<file path="src/rtl/pcpi_pkg.sv">
// Shared PCPI definitions: issue FSM state encoding, default timeout,
// RV32M opcode/funct7 constants and instruction field helpers.
package pcpi_pkg;

  typedef enum logic [2:0] {
    ST_IDLE,
    ST_REQ,
    ST_WB,
    ST_DRAIN,
    ST_TRAP
  } state_t;

  localparam int unsigned TIMEOUT_CYCLES_DEF = 16;

  localparam logic [6:0] OPCODE_OP     = 7'b0110011;
  localparam logic [6:0] FUNCT7_MULDIV = 7'b0000001;

  // Destination register field of an R-type instruction.
  function automatic logic [4:0] rd_field(input logic [31:0] insn);
    return insn[11:7];
  endfunction

  // True for an OP-class instruction carrying the M-extension funct7.
  function automatic logic is_muldiv(input logic [31:0] insn);
    return (insn[6:0] == OPCODE_OP) && (insn[31:25] == FUNCT7_MULDIV);
  endfunction

endpackage

</file>
<file path="src/rtl/pcpi_timeout_cnt.sv">
// No-responder watchdog for one PCPI request: counts REQ cycles with neither
// busy nor ready, freezes for the rest of the request once busy is seen, and
// flags expiry combinationally in the cycle the count reaches TIMEOUT_CYCLES.
module pcpi_timeout_cnt
  import pcpi_pkg::*;
#(
  parameter int unsigned TIMEOUT_CYCLES = TIMEOUT_CYCLES_DEF
) (
  input  logic clk,
  input  logic resetn,
  input  logic clear,
  input  logic idle_cyc,
  input  logic busy,
  output logic expire
);

  localparam int unsigned W = $clog2(TIMEOUT_CYCLES + 1);

  logic [W-1:0] cnt_q, cnt_d;
  logic         busy_seen_q, busy_seen_d;

  // Next-state for the idle-cycle counter and the sticky busy flag.
  always_comb begin
    cnt_d       = cnt_q;
    busy_seen_d = busy_seen_q;
    if (clear) begin
      cnt_d       = '0;
      busy_seen_d = 1'b0;
    end else begin
      if (busy) busy_seen_d = 1'b1;
      if (idle_cyc && !busy_seen_q && (cnt_q != W'(TIMEOUT_CYCLES)))
        cnt_d = cnt_q + 1'b1;
    end
  end

  assign expire = idle_cyc && !busy_seen_q && (cnt_q == W'(TIMEOUT_CYCLES - 1));

  // Counter and flag registers.
  always_ff @(posedge clk or negedge resetn) begin
    if (!resetn) begin
      cnt_q       <= '0;
      busy_seen_q <= 1'b0;
    end else begin
      cnt_q       <= cnt_d;
      busy_seen_q <= busy_seen_d;
    end
  end

endmodule

</file>
<file path="src/rtl/pcpi_issue_unit.sv">
// PCPI initiator beside EX: registers an M-extension request, holds it stable
// while stalling the pipeline, returns the result to writeback as a one-cycle
// pulse, and drains the co-processor after a flush.
// Build option PCPI_TIMEOUT_EN adds a no-responder watchdog that raises
// trap_illegal; without it a request waits indefinitely for a response.
module pcpi_issue_unit
  import pcpi_pkg::*;
#(
  parameter int unsigned TIMEOUT_CYCLES = TIMEOUT_CYCLES_DEF
) (
  input  logic        clk,
  input  logic        resetn,
  input  logic        issue_valid,
  input  logic [31:0] issue_instr,
  input  logic [31:0] issue_rs1,
  input  logic [31:0] issue_rs2,
  input  logic        flush,
  output logic        stall_o,
  output logic        pcpi_valid,
  output logic [31:0] pcpi_insn,
  output logic [31:0] pcpi_rs1,
  output logic [31:0] pcpi_rs2,
  input  logic        pcpi_busy,
  input  logic        pcpi_ready,
  input  logic        pcpi_wr,
  input  logic [31:0] pcpi_rd,
  output logic        wb_valid,
  output logic        wb_we,
  output logic [4:0]  wb_rd,
  output logic [31:0] wb_data,
  output logic        trap_illegal
);

  state_t      state_q, state_d;
  logic        pcpi_valid_q, pcpi_valid_d;
  logic [31:0] insn_q, insn_d;
  logic [31:0] rs1_q, rs1_d;
  logic [31:0] rs2_q, rs2_d;
  logic        wb_valid_q, wb_valid_d;
  logic        wb_we_q, wb_we_d;
  logic [31:0] wb_data_q, wb_data_d;
  logic        trap_q, trap_d;
  logic        drain_q, drain_d;
  logic        stall_c;
  logic        accept;
  logic        tmo_expire;

  assign accept = (state_q == ST_IDLE) && issue_valid && !flush;

`ifdef PCPI_TIMEOUT_EN
  logic tmo_idle_cyc;
  logic tmo_busy;

  assign tmo_idle_cyc = (state_q == ST_REQ) && !pcpi_busy && !pcpi_ready;
  assign tmo_busy     = (state_q == ST_REQ) && pcpi_busy;

  pcpi_timeout_cnt #(
    .TIMEOUT_CYCLES(TIMEOUT_CYCLES)
  ) u_timeout_cnt (
    .clk     (clk),
    .resetn  (resetn),
    .clear   (accept),
    .idle_cyc(tmo_idle_cyc),
    .busy    (tmo_busy),
    .expire  (tmo_expire)
  );
`else
  localparam int unsigned unused_timeout_cycles = TIMEOUT_CYCLES;
  assign tmo_expire = 1'b0;
`endif

  // Next-state and registered-output logic; stall is the only combinational output.
  always_comb begin
    state_d      = state_q;
    pcpi_valid_d = 1'b0;
    insn_d       = insn_q;
    rs1_d        = rs1_q;
    rs2_d        = rs2_q;
    wb_valid_d   = 1'b0;
    wb_we_d      = 1'b0;
    wb_data_d    = wb_data_q;
    trap_d       = 1'b0;
    drain_d      = drain_q;
    stall_c      = 1'b0;
    unique case (state_q)
      ST_IDLE: begin
        stall_c = issue_valid && !flush;
        if (accept) begin
          insn_d       = issue_instr;
          rs1_d        = issue_rs1;
          rs2_d        = issue_rs2;
          pcpi_valid_d = 1'b1;
          state_d      = ST_REQ;
        end
      end
      ST_REQ: begin
        stall_c = 1'b1;
        // Flush wins over a same-cycle ready (result dropped) and over expiry.
        if (flush) begin
          drain_d = 1'b0;
          state_d = ST_DRAIN;
        end else if (pcpi_ready) begin
          wb_valid_d = 1'b1;
          wb_we_d    = pcpi_wr && (rd_field(insn_q) != 5'd0);
          wb_data_d  = pcpi_rd;
          state_d    = ST_WB;
        end else if (tmo_expire) begin
          trap_d  = 1'b1;
          state_d = ST_TRAP;
        end else begin
          pcpi_valid_d = 1'b1;
        end
      end
      ST_WB: begin
        state_d = ST_IDLE;
      end
      ST_DRAIN: begin
        stall_c = issue_valid;
        if (pcpi_ready) begin
          state_d = ST_IDLE;
        end else if (!pcpi_busy) begin
          if (drain_q) state_d = ST_IDLE;
          drain_d = 1'b1;
        end else begin
          drain_d = 1'b0;
        end
      end
      ST_TRAP: begin
        state_d = ST_IDLE;
      end
      default: begin
        state_d = ST_IDLE;
      end
    endcase
  end

  // State and output registers, cleared asynchronously.
  always_ff @(posedge clk or negedge resetn) begin
    if (!resetn) begin
      state_q      <= ST_IDLE;
      pcpi_valid_q <= 1'b0;
      insn_q       <= '0;
      rs1_q        <= '0;
      rs2_q        <= '0;
      wb_valid_q   <= 1'b0;
      wb_we_q      <= 1'b0;
      wb_data_q    <= '0;
      trap_q       <= 1'b0;
      drain_q      <= 1'b0;
    end else begin
      state_q      <= state_d;
      pcpi_valid_q <= pcpi_valid_d;
      insn_q       <= insn_d;
      rs1_q        <= rs1_d;
      rs2_q        <= rs2_d;
      wb_valid_q   <= wb_valid_d;
      wb_we_q      <= wb_we_d;
      wb_data_q    <= wb_data_d;
      trap_q       <= trap_d;
      drain_q      <= drain_d;
    end
  end

  // Stall is gated by reset so every output reads zero while resetn is low.
  assign stall_o      = resetn && stall_c;
  assign pcpi_valid   = pcpi_valid_q;
  assign pcpi_insn    = insn_q;
  assign pcpi_rs1     = rs1_q;
  assign pcpi_rs2     = rs2_q;
  assign wb_valid     = wb_valid_q;
  assign wb_we        = wb_we_q;
  assign wb_rd        = rd_field(insn_q);
  assign wb_data      = wb_data_q;
  assign trap_illegal = trap_q;

endmodule
</file>
<file path="config.mk">
export PLATFORM = ihp-sg13g2
export DESIGN_NAME = pcpi_issue_unit
export DESIGN_NICKNAME = d
export VERILOG_FILES = /design/src/rtl/pcpi_pkg.sv /design/src/rtl/pcpi_timeout_cnt.sv /design/src/rtl/pcpi_issue_unit.sv
export SDC_FILE = /design/constraint.sdc
export NUM_CORES = 1
export LEC_CHECK = 0
export ABC_CLOCK_PERIOD_IN_PS = 1300
export BUFFER_PORTS_ARGS = -buffer_cell sg13g2_buf_2
export CAP_MARGIN = 0
export CORE_MARGIN = 22
export CORE_UTILIZATION = 47
export CTS_CLUSTER_SIZE = 6
export DETAILED_ROUTE_END_ITERATION = 10
export MAX_ROUTING_LAYER = Metal4
export PLACE_DENSITY_LB_ADDON = 0.05
export SLEW_MARGIN = 5
export SYNTH_ARGS = -nofsm -noshare
export SYNTH_HDL_FRONTEND = slang
export SYNTH_HIERARCHICAL = 1
export SYNTH_SLANG_ARGS = --single-unit
export TNS_END_PERCENT = 5
</file>
<file path="constraint.sdc">
create_clock -name clk -period 1.3 [get_ports clk]
set_clock_uncertainty 0.2 [all_clocks]
set_input_delay 0.13 -clock clk [delete_from_list [all_inputs] [get_ports clk]]
set_output_delay 0.13 -clock clk [all_outputs]
set_load 0.01 [all_outputs]
</file>
==> results by group, run 1 <==
Outcome
  – Outcome: complete, but fails checks
  – Failing checks: max-fanout violations

Synthesis
  – Mapped cell area: 9611 µm²
  – Largest family of logic cells by synthesized area: multiplexers
  – Synthesis-stage register bit count: 134
  – XOR/XNOR share of the synthesized area: 0%
  – Yosys cell types: 22
  – Synth top area share: 68.30%
  – Cells after Synth: 310
  – Post-synthesis area per instance: 31.00 µm²
  – Seq/Total Area, Yosys: 68.30%
  – Leading area contributor after synthesis: dfrbpq_1
  – Synthesized net count: 445
  – YS warnings: 3
  – Post-synthesis simple-gate area fraction: 1.624%
  – Compound-Gate Fraction of Synth Area: 0.8106%
  – Post-synthesis mux area share: 24.16%
  – Synth area leaders: dfrbpq_1 68%, mux2_1 24%, buf_16 2.8%

Place
  – Final Wtd Congestion: 0.7529
  – Final HPWL DP: 19,090 µm
  – Port Buffers: 271

Die
  – Die Span Y: 187 µm
  – Core Area: 19,940 µm²
  – Die W: 187 µm
  – Starting Density: 48.20%
  – N_taps: 0
  – Die ar.: 34,970 µm²
  – Rows: 37
  – Num ports: 273

Timing
  – Minimum clock period: 1.279 ns
  – Setup violations, final: 0
  – RSZ-0062 raised after global routing: true
  – Final hold viol count: 0
  – Period utilisation layout: 98.37%
  – Fmax: 781.9 MHz
  – Max-fanout violation count: 1
  – Max-slew violations: 0
  – Least-Margin Pin Slew: 0.2006 ns
  – Rel. slew slack: 92.00%
  – Final hold slack: 0.02871 ns

Detailed routing
  – # DRC: 0
  – 1st-iter DRT viols: 174
  – Final WL: 27,770 µm
  – DRT antenna net count: 0
  – Vias/cell: 5.240
  – Sum of routed wire segments on Metal2: 15,850 µm
  – Vias: 4,250
  – Metal4 wire length: 301 µm
  – Metal3 Routed Length: 11,620 µm
  – Drt wl/cell: 34.24 µm
  – First-pass iteration count of the detailed router: 4

Global route
  – Grt ovf: 0
  – Global-route usage over all layers: 14.54%
  – Global-route wire length before repair: 39,210 µm
  – Largest net degree at the start of global routing: 17
  – Initial antenna violation count: 0
  – Vias in the first global route: 4,744

Worst setup path
  – Critical Path RT: 1.34 ns
  – R2R cell count: 5
  – Worst reg2reg path startpoint: state_q[1]
  – Crit end category: register
  – Setup CP Type: primary input to register
  – Critical Path AT: 1.32 ns
  – R2R Setup Slk: 0.06 ns
  – Critical Path Start Type: primary input
  – Largest fanout on the critical path: 8
  – FF-to-FF End: pcpi_insn[27]

Min path
  – Hold path start: pcpi_ready
  – Worst min-delay path category: primary input to register
  – Hold path depth: 5
  – Worst Hold End: wb_data[12]

Power and ir drop
  – Flop pwr share: 48.6%
  – Int Pwr: 14.66 mW
  – Clock power share: 27.4%
  – Net Sw Frac: 22.04%
  – Maximum vdd drop: 15,150 µV
  – Power per Cell Area: 1166 nW/µm²
  – Psw: 4.146 mW
  – Pleak: 446.4 nW
  – Combinational fraction of design power: 24.1%

Finish
  – Area occupied by registers: 6568 µm²
  – Fraction of layout cells with a size suffix above 1: 44.39%
  – Synthesis-to-finish area growth: 67.79%
  – Ant diodes: 0
  – Fill count: 614
  – Net total in the final layout: 942
  – Final core occ: 80.88%
  – Area of the multi-input gates: 2556 µm²

Clocking
  – Clock Latency Late Sink: 0.36 ns
  – CTS clk-pin slew, worst paths: 0.02 ns
  – TritonCTS Sinks: 134
  – H-tree depth: 5
  – Clk Tree Root Cell: buf_8
  – Max clock buf depth: 3
  – CTS tree: built
  – TritonCTS Buffers: 49

Flow run
  – MaxCap Viol Count: 0
## metal layers
layer   part of all wire (%)  GRT usage, %  vias to the layer above
Metal2                    57         28.02                     1996
Metal4                   1.1       0.06555                        0
Metal5                     0             -                        -
Metal3                    42         15.30                       47
Metal1                     -             -                     2207
## worst max-delay path: stages
cell and delay, ns:
dlygate4sd3_1 0.37, buf_2 0.11, nor2_2 0.08, nand2_1 0.12, buf_2 0.16, buf_1 0.17
mux2_1 0.17
## layout make-up
cell class,instances,share of cell area [%]
Clock buffer,49,9.327
Clock inverter,6,0.2025
Inverter,3,0.1125
Multi-Input combinational cell,151,15.85
Sequential cell,134,40.73
Tie cell,1,0.04500
Timing Repair Buffer,467,33.73
## metrics by stage
step                setup WS (ns)  instance area (µm²)  power, mW  TNS, ns  std cells
floorplan                  0.1820                 9611      11.05        0        310
global placement          0.05184                12290      13.23        0        615
detailed placement        -0.1213                12300      13.29  -0.9405        616
CTS                       0.01741                16060      18.72        0        808
global route             -0.01875                16130      19.50  -0.1150        811
finish                    0.02113                16130      18.81        0        811
## cells by family (layout without fill, tap and decap cells)
group | after synthesis | after routing
simple gates | 15 | 15
flops | 134 | 134
mux | 128 | 128
compound gates | 8 | 8
other cells | 1 | 1
buf+inv | 24 | 525
## cells in the mapped netlist, drive strengths merged
library cell and instances:
nor2b 3, inv 3, dfrbpq 134, and3 1, a21oi 2, buf 21
a22oi 3, nand2 1, nand2b 4, nor3 2, nor2 2, o21ai 3
tielo 1, mux2 128, nor4 2
## repair_timing
action	CTS	global route
endpoints found under the hold margin	140	8
hold buffers	135	3
resized for setup	3	8
setup buffers	2	0
gates cloned	0	0
pin swaps	0	1
endpoints found under the setup margin	15	42
## registers in the layout (all words and copies together) (netlist names)
| name | cells |
|---|---|
| pcpi_insn | 32 |
| wb_valid | 1 |
| wb_data | 32 |
| wb_we | 1 |
| pcpi_rs1 | 32 |
| drain_q | 1 |
| pcpi_rs2 | 32 |
| pcpi_valid | 1 |
| state_q | 2 |
## how the worst max path moves through the flow
stage | start | end | slack, ns | depth (start not counted)
2_1_floorplan | state_q[0] | wb_data[23] | 0.18 | 5
4_1_cts | state_q[1] | pcpi_rs2[13] | 0.02 | 5
6_report | flush | pcpi_insn[27] | 0.02 | 7
3_5_place_dp | state_q[0] | wb_data[24] | -0.12 | 6
3_3_place_gp | state_q[1] | pcpi_insn[23] | 0.05 | 5
5_1_grt | flush | pcpi_rs2[16] | -0.02 | 7
## power groups by stage
stage | registers [mW] | logic [mW] | clock network, mW
after detailed placement | 9.11 | 4.18 | 0
after CTS | 9.10 | 4.46 | 5.15
final | 9.13 | 4.53 | 5.15
after global routing | 9.28 | 4.83 | 5.39
after floorplan | 9.37 | 1.69 | 0
after global placement | 9.09 | 4.14 | 0
## cells in the final DEF (no fill, tap or decap), drive strengths merged
cell         instances
nor2b                3
nor2                 2
nand2                1
nand2b               4
a22oi                3
a21oi                2
tielo                1
dfrbpq             134
nor3                 2
dlygate4sd3        138
mux2               128
buf                378
o21ai                3
and3                 1
inv                  9
nor4                 2
(Power assumes the default switching activity.)
==> run 2, diff against run 1 <==
ABC_AREA = 1   (was not set)
CORE_UTILIZATION = 48   (was 47)
==> run 2 against run 1 <==
- global-route usage grew 0.43 points
- the flow finishes with violations (max-fanout violations, negative setup slack)
- first-iteration DRC count grew 76%
- largest power group unchanged
- sequential power shrank 2.7%
- critical path depth shrank 2
- flip-flop and latch count is the same
==> results by group, run 2 <==
Die
  – Die ar.: 35,800 µm² (+2.4%)
  – Die Span Y: 189.2 µm (+1.2%)
  – Die W: 189.2 µm (+1.2%)
  – N_taps: 0 (unchanged)
  – Num ports: 273 (unchanged)
  – Rows: 38 (+2.7%)
  – Core Area: 20,820 µm² (+4.4%)
  – Starting Density: 48.61% (+0.41 points)

Detailed routing
  – Final WL: 29,190 µm (+5.1%)
  – First-pass iteration count of the detailed router: 4 (unchanged)
  – Metal3 Routed Length: 12,080 µm (+4.0%)
  – Vias: 5,669 (+33%)
  – Sum of routed wire segments on Metal2: 16,510 µm (+4.2%)
  – 1st-iter DRT viols: 307 (+76%)
  – Drt wl/cell: 26.42 µm (-23%)
  – # DRC: 0 (unchanged)
  – DRT antenna net count: 0 (unchanged)
  – Metal4 wire length: 597 µm (+98%)
  – Vias/cell: 5.130 (-2.1%)

Timing
  – Final hold viol count: 0 (unchanged)
  – Least-Margin Pin Slew: 0.2432 ns (+0.04251 ns)
  – Max-fanout violation count: 1 (unchanged)
  – Minimum clock period: 1.308 ns (+0.02943 ns)
  – Final hold slack: 0.07854 ns (+0.04984 ns)
  – Rel. slew slack: 90.30% (-1.7 points)
  – RSZ-0062 raised after global routing: true
  – Period utilisation layout: 100.6% (+2.3 points)
  – Final setup margin: -0.008298 ns (-0.02943 ns)
  – Max-slew violations: 0 (unchanged)
  – Fmax: 764.4 MHz (-2.2%)
  – Setup violations, final: 1 (+1)
  – Setup_tns: -0.008298 ns (-0.008298 ns)

Synthesis
  – XOR/XNOR share of the synthesized area: 0% (unchanged)
  – Cells after Synth: 590 (+90%)
  – Synthesized net count: 725 (+63%)
  – Post-synthesis area per instance: 17.16 µm² (-45%)
  – Ys flop type: dfrbpq_1
  – Mapped cell area: 10,120 µm² (+5.3%)
  – Seq/Total Area, Yosys: 64.85% (-3.5 points)
  – Leading area contributor after synthesis: dfrbpq_1
  – YS warnings: 3 (unchanged)
  – Post-synth top cells: 137 x nand2_1, 135 x inv_1, 134 x dfrbpq_1
  – Most frequent cell after synthesis: nand2_1
  – Post-synthesis mux area share: 0% (-24 points)
  – Synthesis-stage register bit count: 134 (unchanged)
  – Compound-Gate Fraction of Synth Area: 12.01% (+11 points)
  – Synth area leaders: dfrbpq_1 65%, o21ai_1 12%, nand2_1 9.8%
  – Yosys cell types: 19 (-14%)
  – Synth top area share: 64.85% (-3.5 points)
  – Post-synthesis simple-gate area fraction: 11.06% (+9.4 points)
  – Largest family of logic cells by synthesized area: compound AO/OA/AOI/OAI gates

Finish
  – Ant diodes: 0 (unchanged)
  – Area of the multi-input gates: 2344 µm² (-8.3%)
  – Most common cell after layout, fill and taps aside: buf_2
  – Fraction of layout cells with a size suffix above 1: 33.57% (-11 points)
  – Post-route cell area: 16,740 µm² (+3.8%)
  – Fill count: 760 (+24%)
  – Area occupied by registers: 6568 µm² (unchanged)
  – Synthesis-to-finish area growth: 65.37%
  – Net total in the final layout: 1,236 (+31%)
  – Commonest cells after routing, fill and taps aside: 299 x buf_2, 141 x inv_1, 136 x nand2_1

Outcome
  – Outcome: complete, but fails checks
  – Failing checks: max-fanout violations, negative setup slack

Global route
  – Vias in the first global route: 6,005 (+27%)
  – Largest net degree at the start of global routing: 17 (unchanged)
  – Grt ovf: 0 (unchanged)
  – Initial antenna violation count: 0 (unchanged)
  – Global-route usage over all layers: 14.97% (+0.43 points)
  – Global-route wire length before repair: 43,740 µm (+12%)

Min path
  – Hold path start: issue_valid
  – Worst Hold End: pcpi_insn[26]
  – Worst min-delay path category: primary input to register
  – Hold path depth: 6 (+1)

Clocking
  – TritonCTS Buffers: 49 (unchanged)
  – Max clock buf depth: 3 (unchanged)
  – TritonCTS Sinks: 134 (unchanged)
  – CTS tree: built
  – CTS clk-pin slew, worst paths: 0.02 ns (about the same)
  – Clk Tree Root Cell: buf_8
  – H-tree depth: 5 (unchanged)
  – Clock Latency Late Sink: 0.36 ns (about the same)

Worst setup path
  – R2R Setup Slk: 0.03 ns (-0.03 ns)
  – Critical Path AT: 0.98 ns (-0.34 ns)
  – Setup CP Type: register to primary output
  – CP startpoint: state_q[1]
  – Crit end category: primary output
  – Largest fanout on the critical path: 2 (-6)
  – FF-to-FF End: wb_data[12]
  – Critical Path Start Type: register
  – R2R cell count: 8 (+3)
  – Critical Path RT: 0.97 ns (-0.37 ns)
  – Worst reg2reg path startpoint: state_q[0]

Place
  – DP Area: 12,770 µm² (+3.9%)
  – Final HPWL DP: 20,370 µm (+6.7%)
  – Final Wtd Congestion: 0.7751 (+2.9%)
  – Port Buffers: 271 (unchanged)

Power and ir drop
  – Maximum vdd drop: 15,690 µV (+3.6%)
  – Pleak: 442.5 nW (-0.88%)
  – Power per Cell Area: 1093 nW/µm² (-6.3%)

Flow run
  – MaxCap Viol Count: 0 (unchanged)
## run 2: repair_timing
action	CTS	global route
hold buffers	136	0
hold endpoints to repair	146	0
endpoints found under the setup margin	1	62
resized for setup	4	34
setup buffers	5	4
pin swaps	1	4
## run 2: final cells by class
type,count,share of cell area (%)
clock buffers,49,8.985
clock inverters,6,0.1951
inverters,136,4.455
multi-input cells,284,14.00
flip-flops and latches,134,39.24
tie cells,1,0.04336
repair buffers,495,33.08
## run 2: metal layers
metal,global-route usage (%),share of wire (%),up-vias
Metal4,0.2372,2.0,0
Metal5,-,0,-
Metal2,28.28,57,2629
Metal1,-,-,2924
Metal3,16.07,41,116
## run 2: critical path: stages, from the launching register on
cell and delay (ns):
dfrbpq_2 0.19, nor2_2 0.06, nand3_1 0.10, buf_4 0.10, a21oi_2 0.08, buf_8 0.09
## run 2: power by group
group	internal, mW	switching (mW)	total (mW)
combinational	2.07	2.21	4.28
clock	3.65	1.48	5.14
sequential	8.20	0.677	8.88
## run 2: stage by stage
stage | utilization [%] | cells | setup slack (ns) | total power [mW]
2_1_floorplan | - | 590 | 0.2527 | 10.48
3_3_place_gp | 61.34 | 905 | 0.1125 | 12.57
3_5_place_dp | 61.34 | 905 | 0.02597 | 12.68
4_1_cts | 79.64 | 1101 | -0.01321 | 18.17
5_1_grt | 80.39 | 1105 | -0.06855 | 19.06
6_report | 80.39 | 1105 | -0.008298 | 18.29
## run 2: cell families after synthesis
family	count (synthesis)
AO/OA/AOI/OAI	134
buffers and inverters	171
flip-flops	134
other	1
AND/OR/NAND/NOR	150
## run 2: worst max path at each step
stage	slack, ns	end
floorplan	0.25	stall_o
global placement	0.11	pcpi_rs2[12]
detailed placement	0.03	pcpi_rs2[11]
CTS	-0.01	stall_o
global route	-0.07	stall_o
finish	-0.008	stall_o
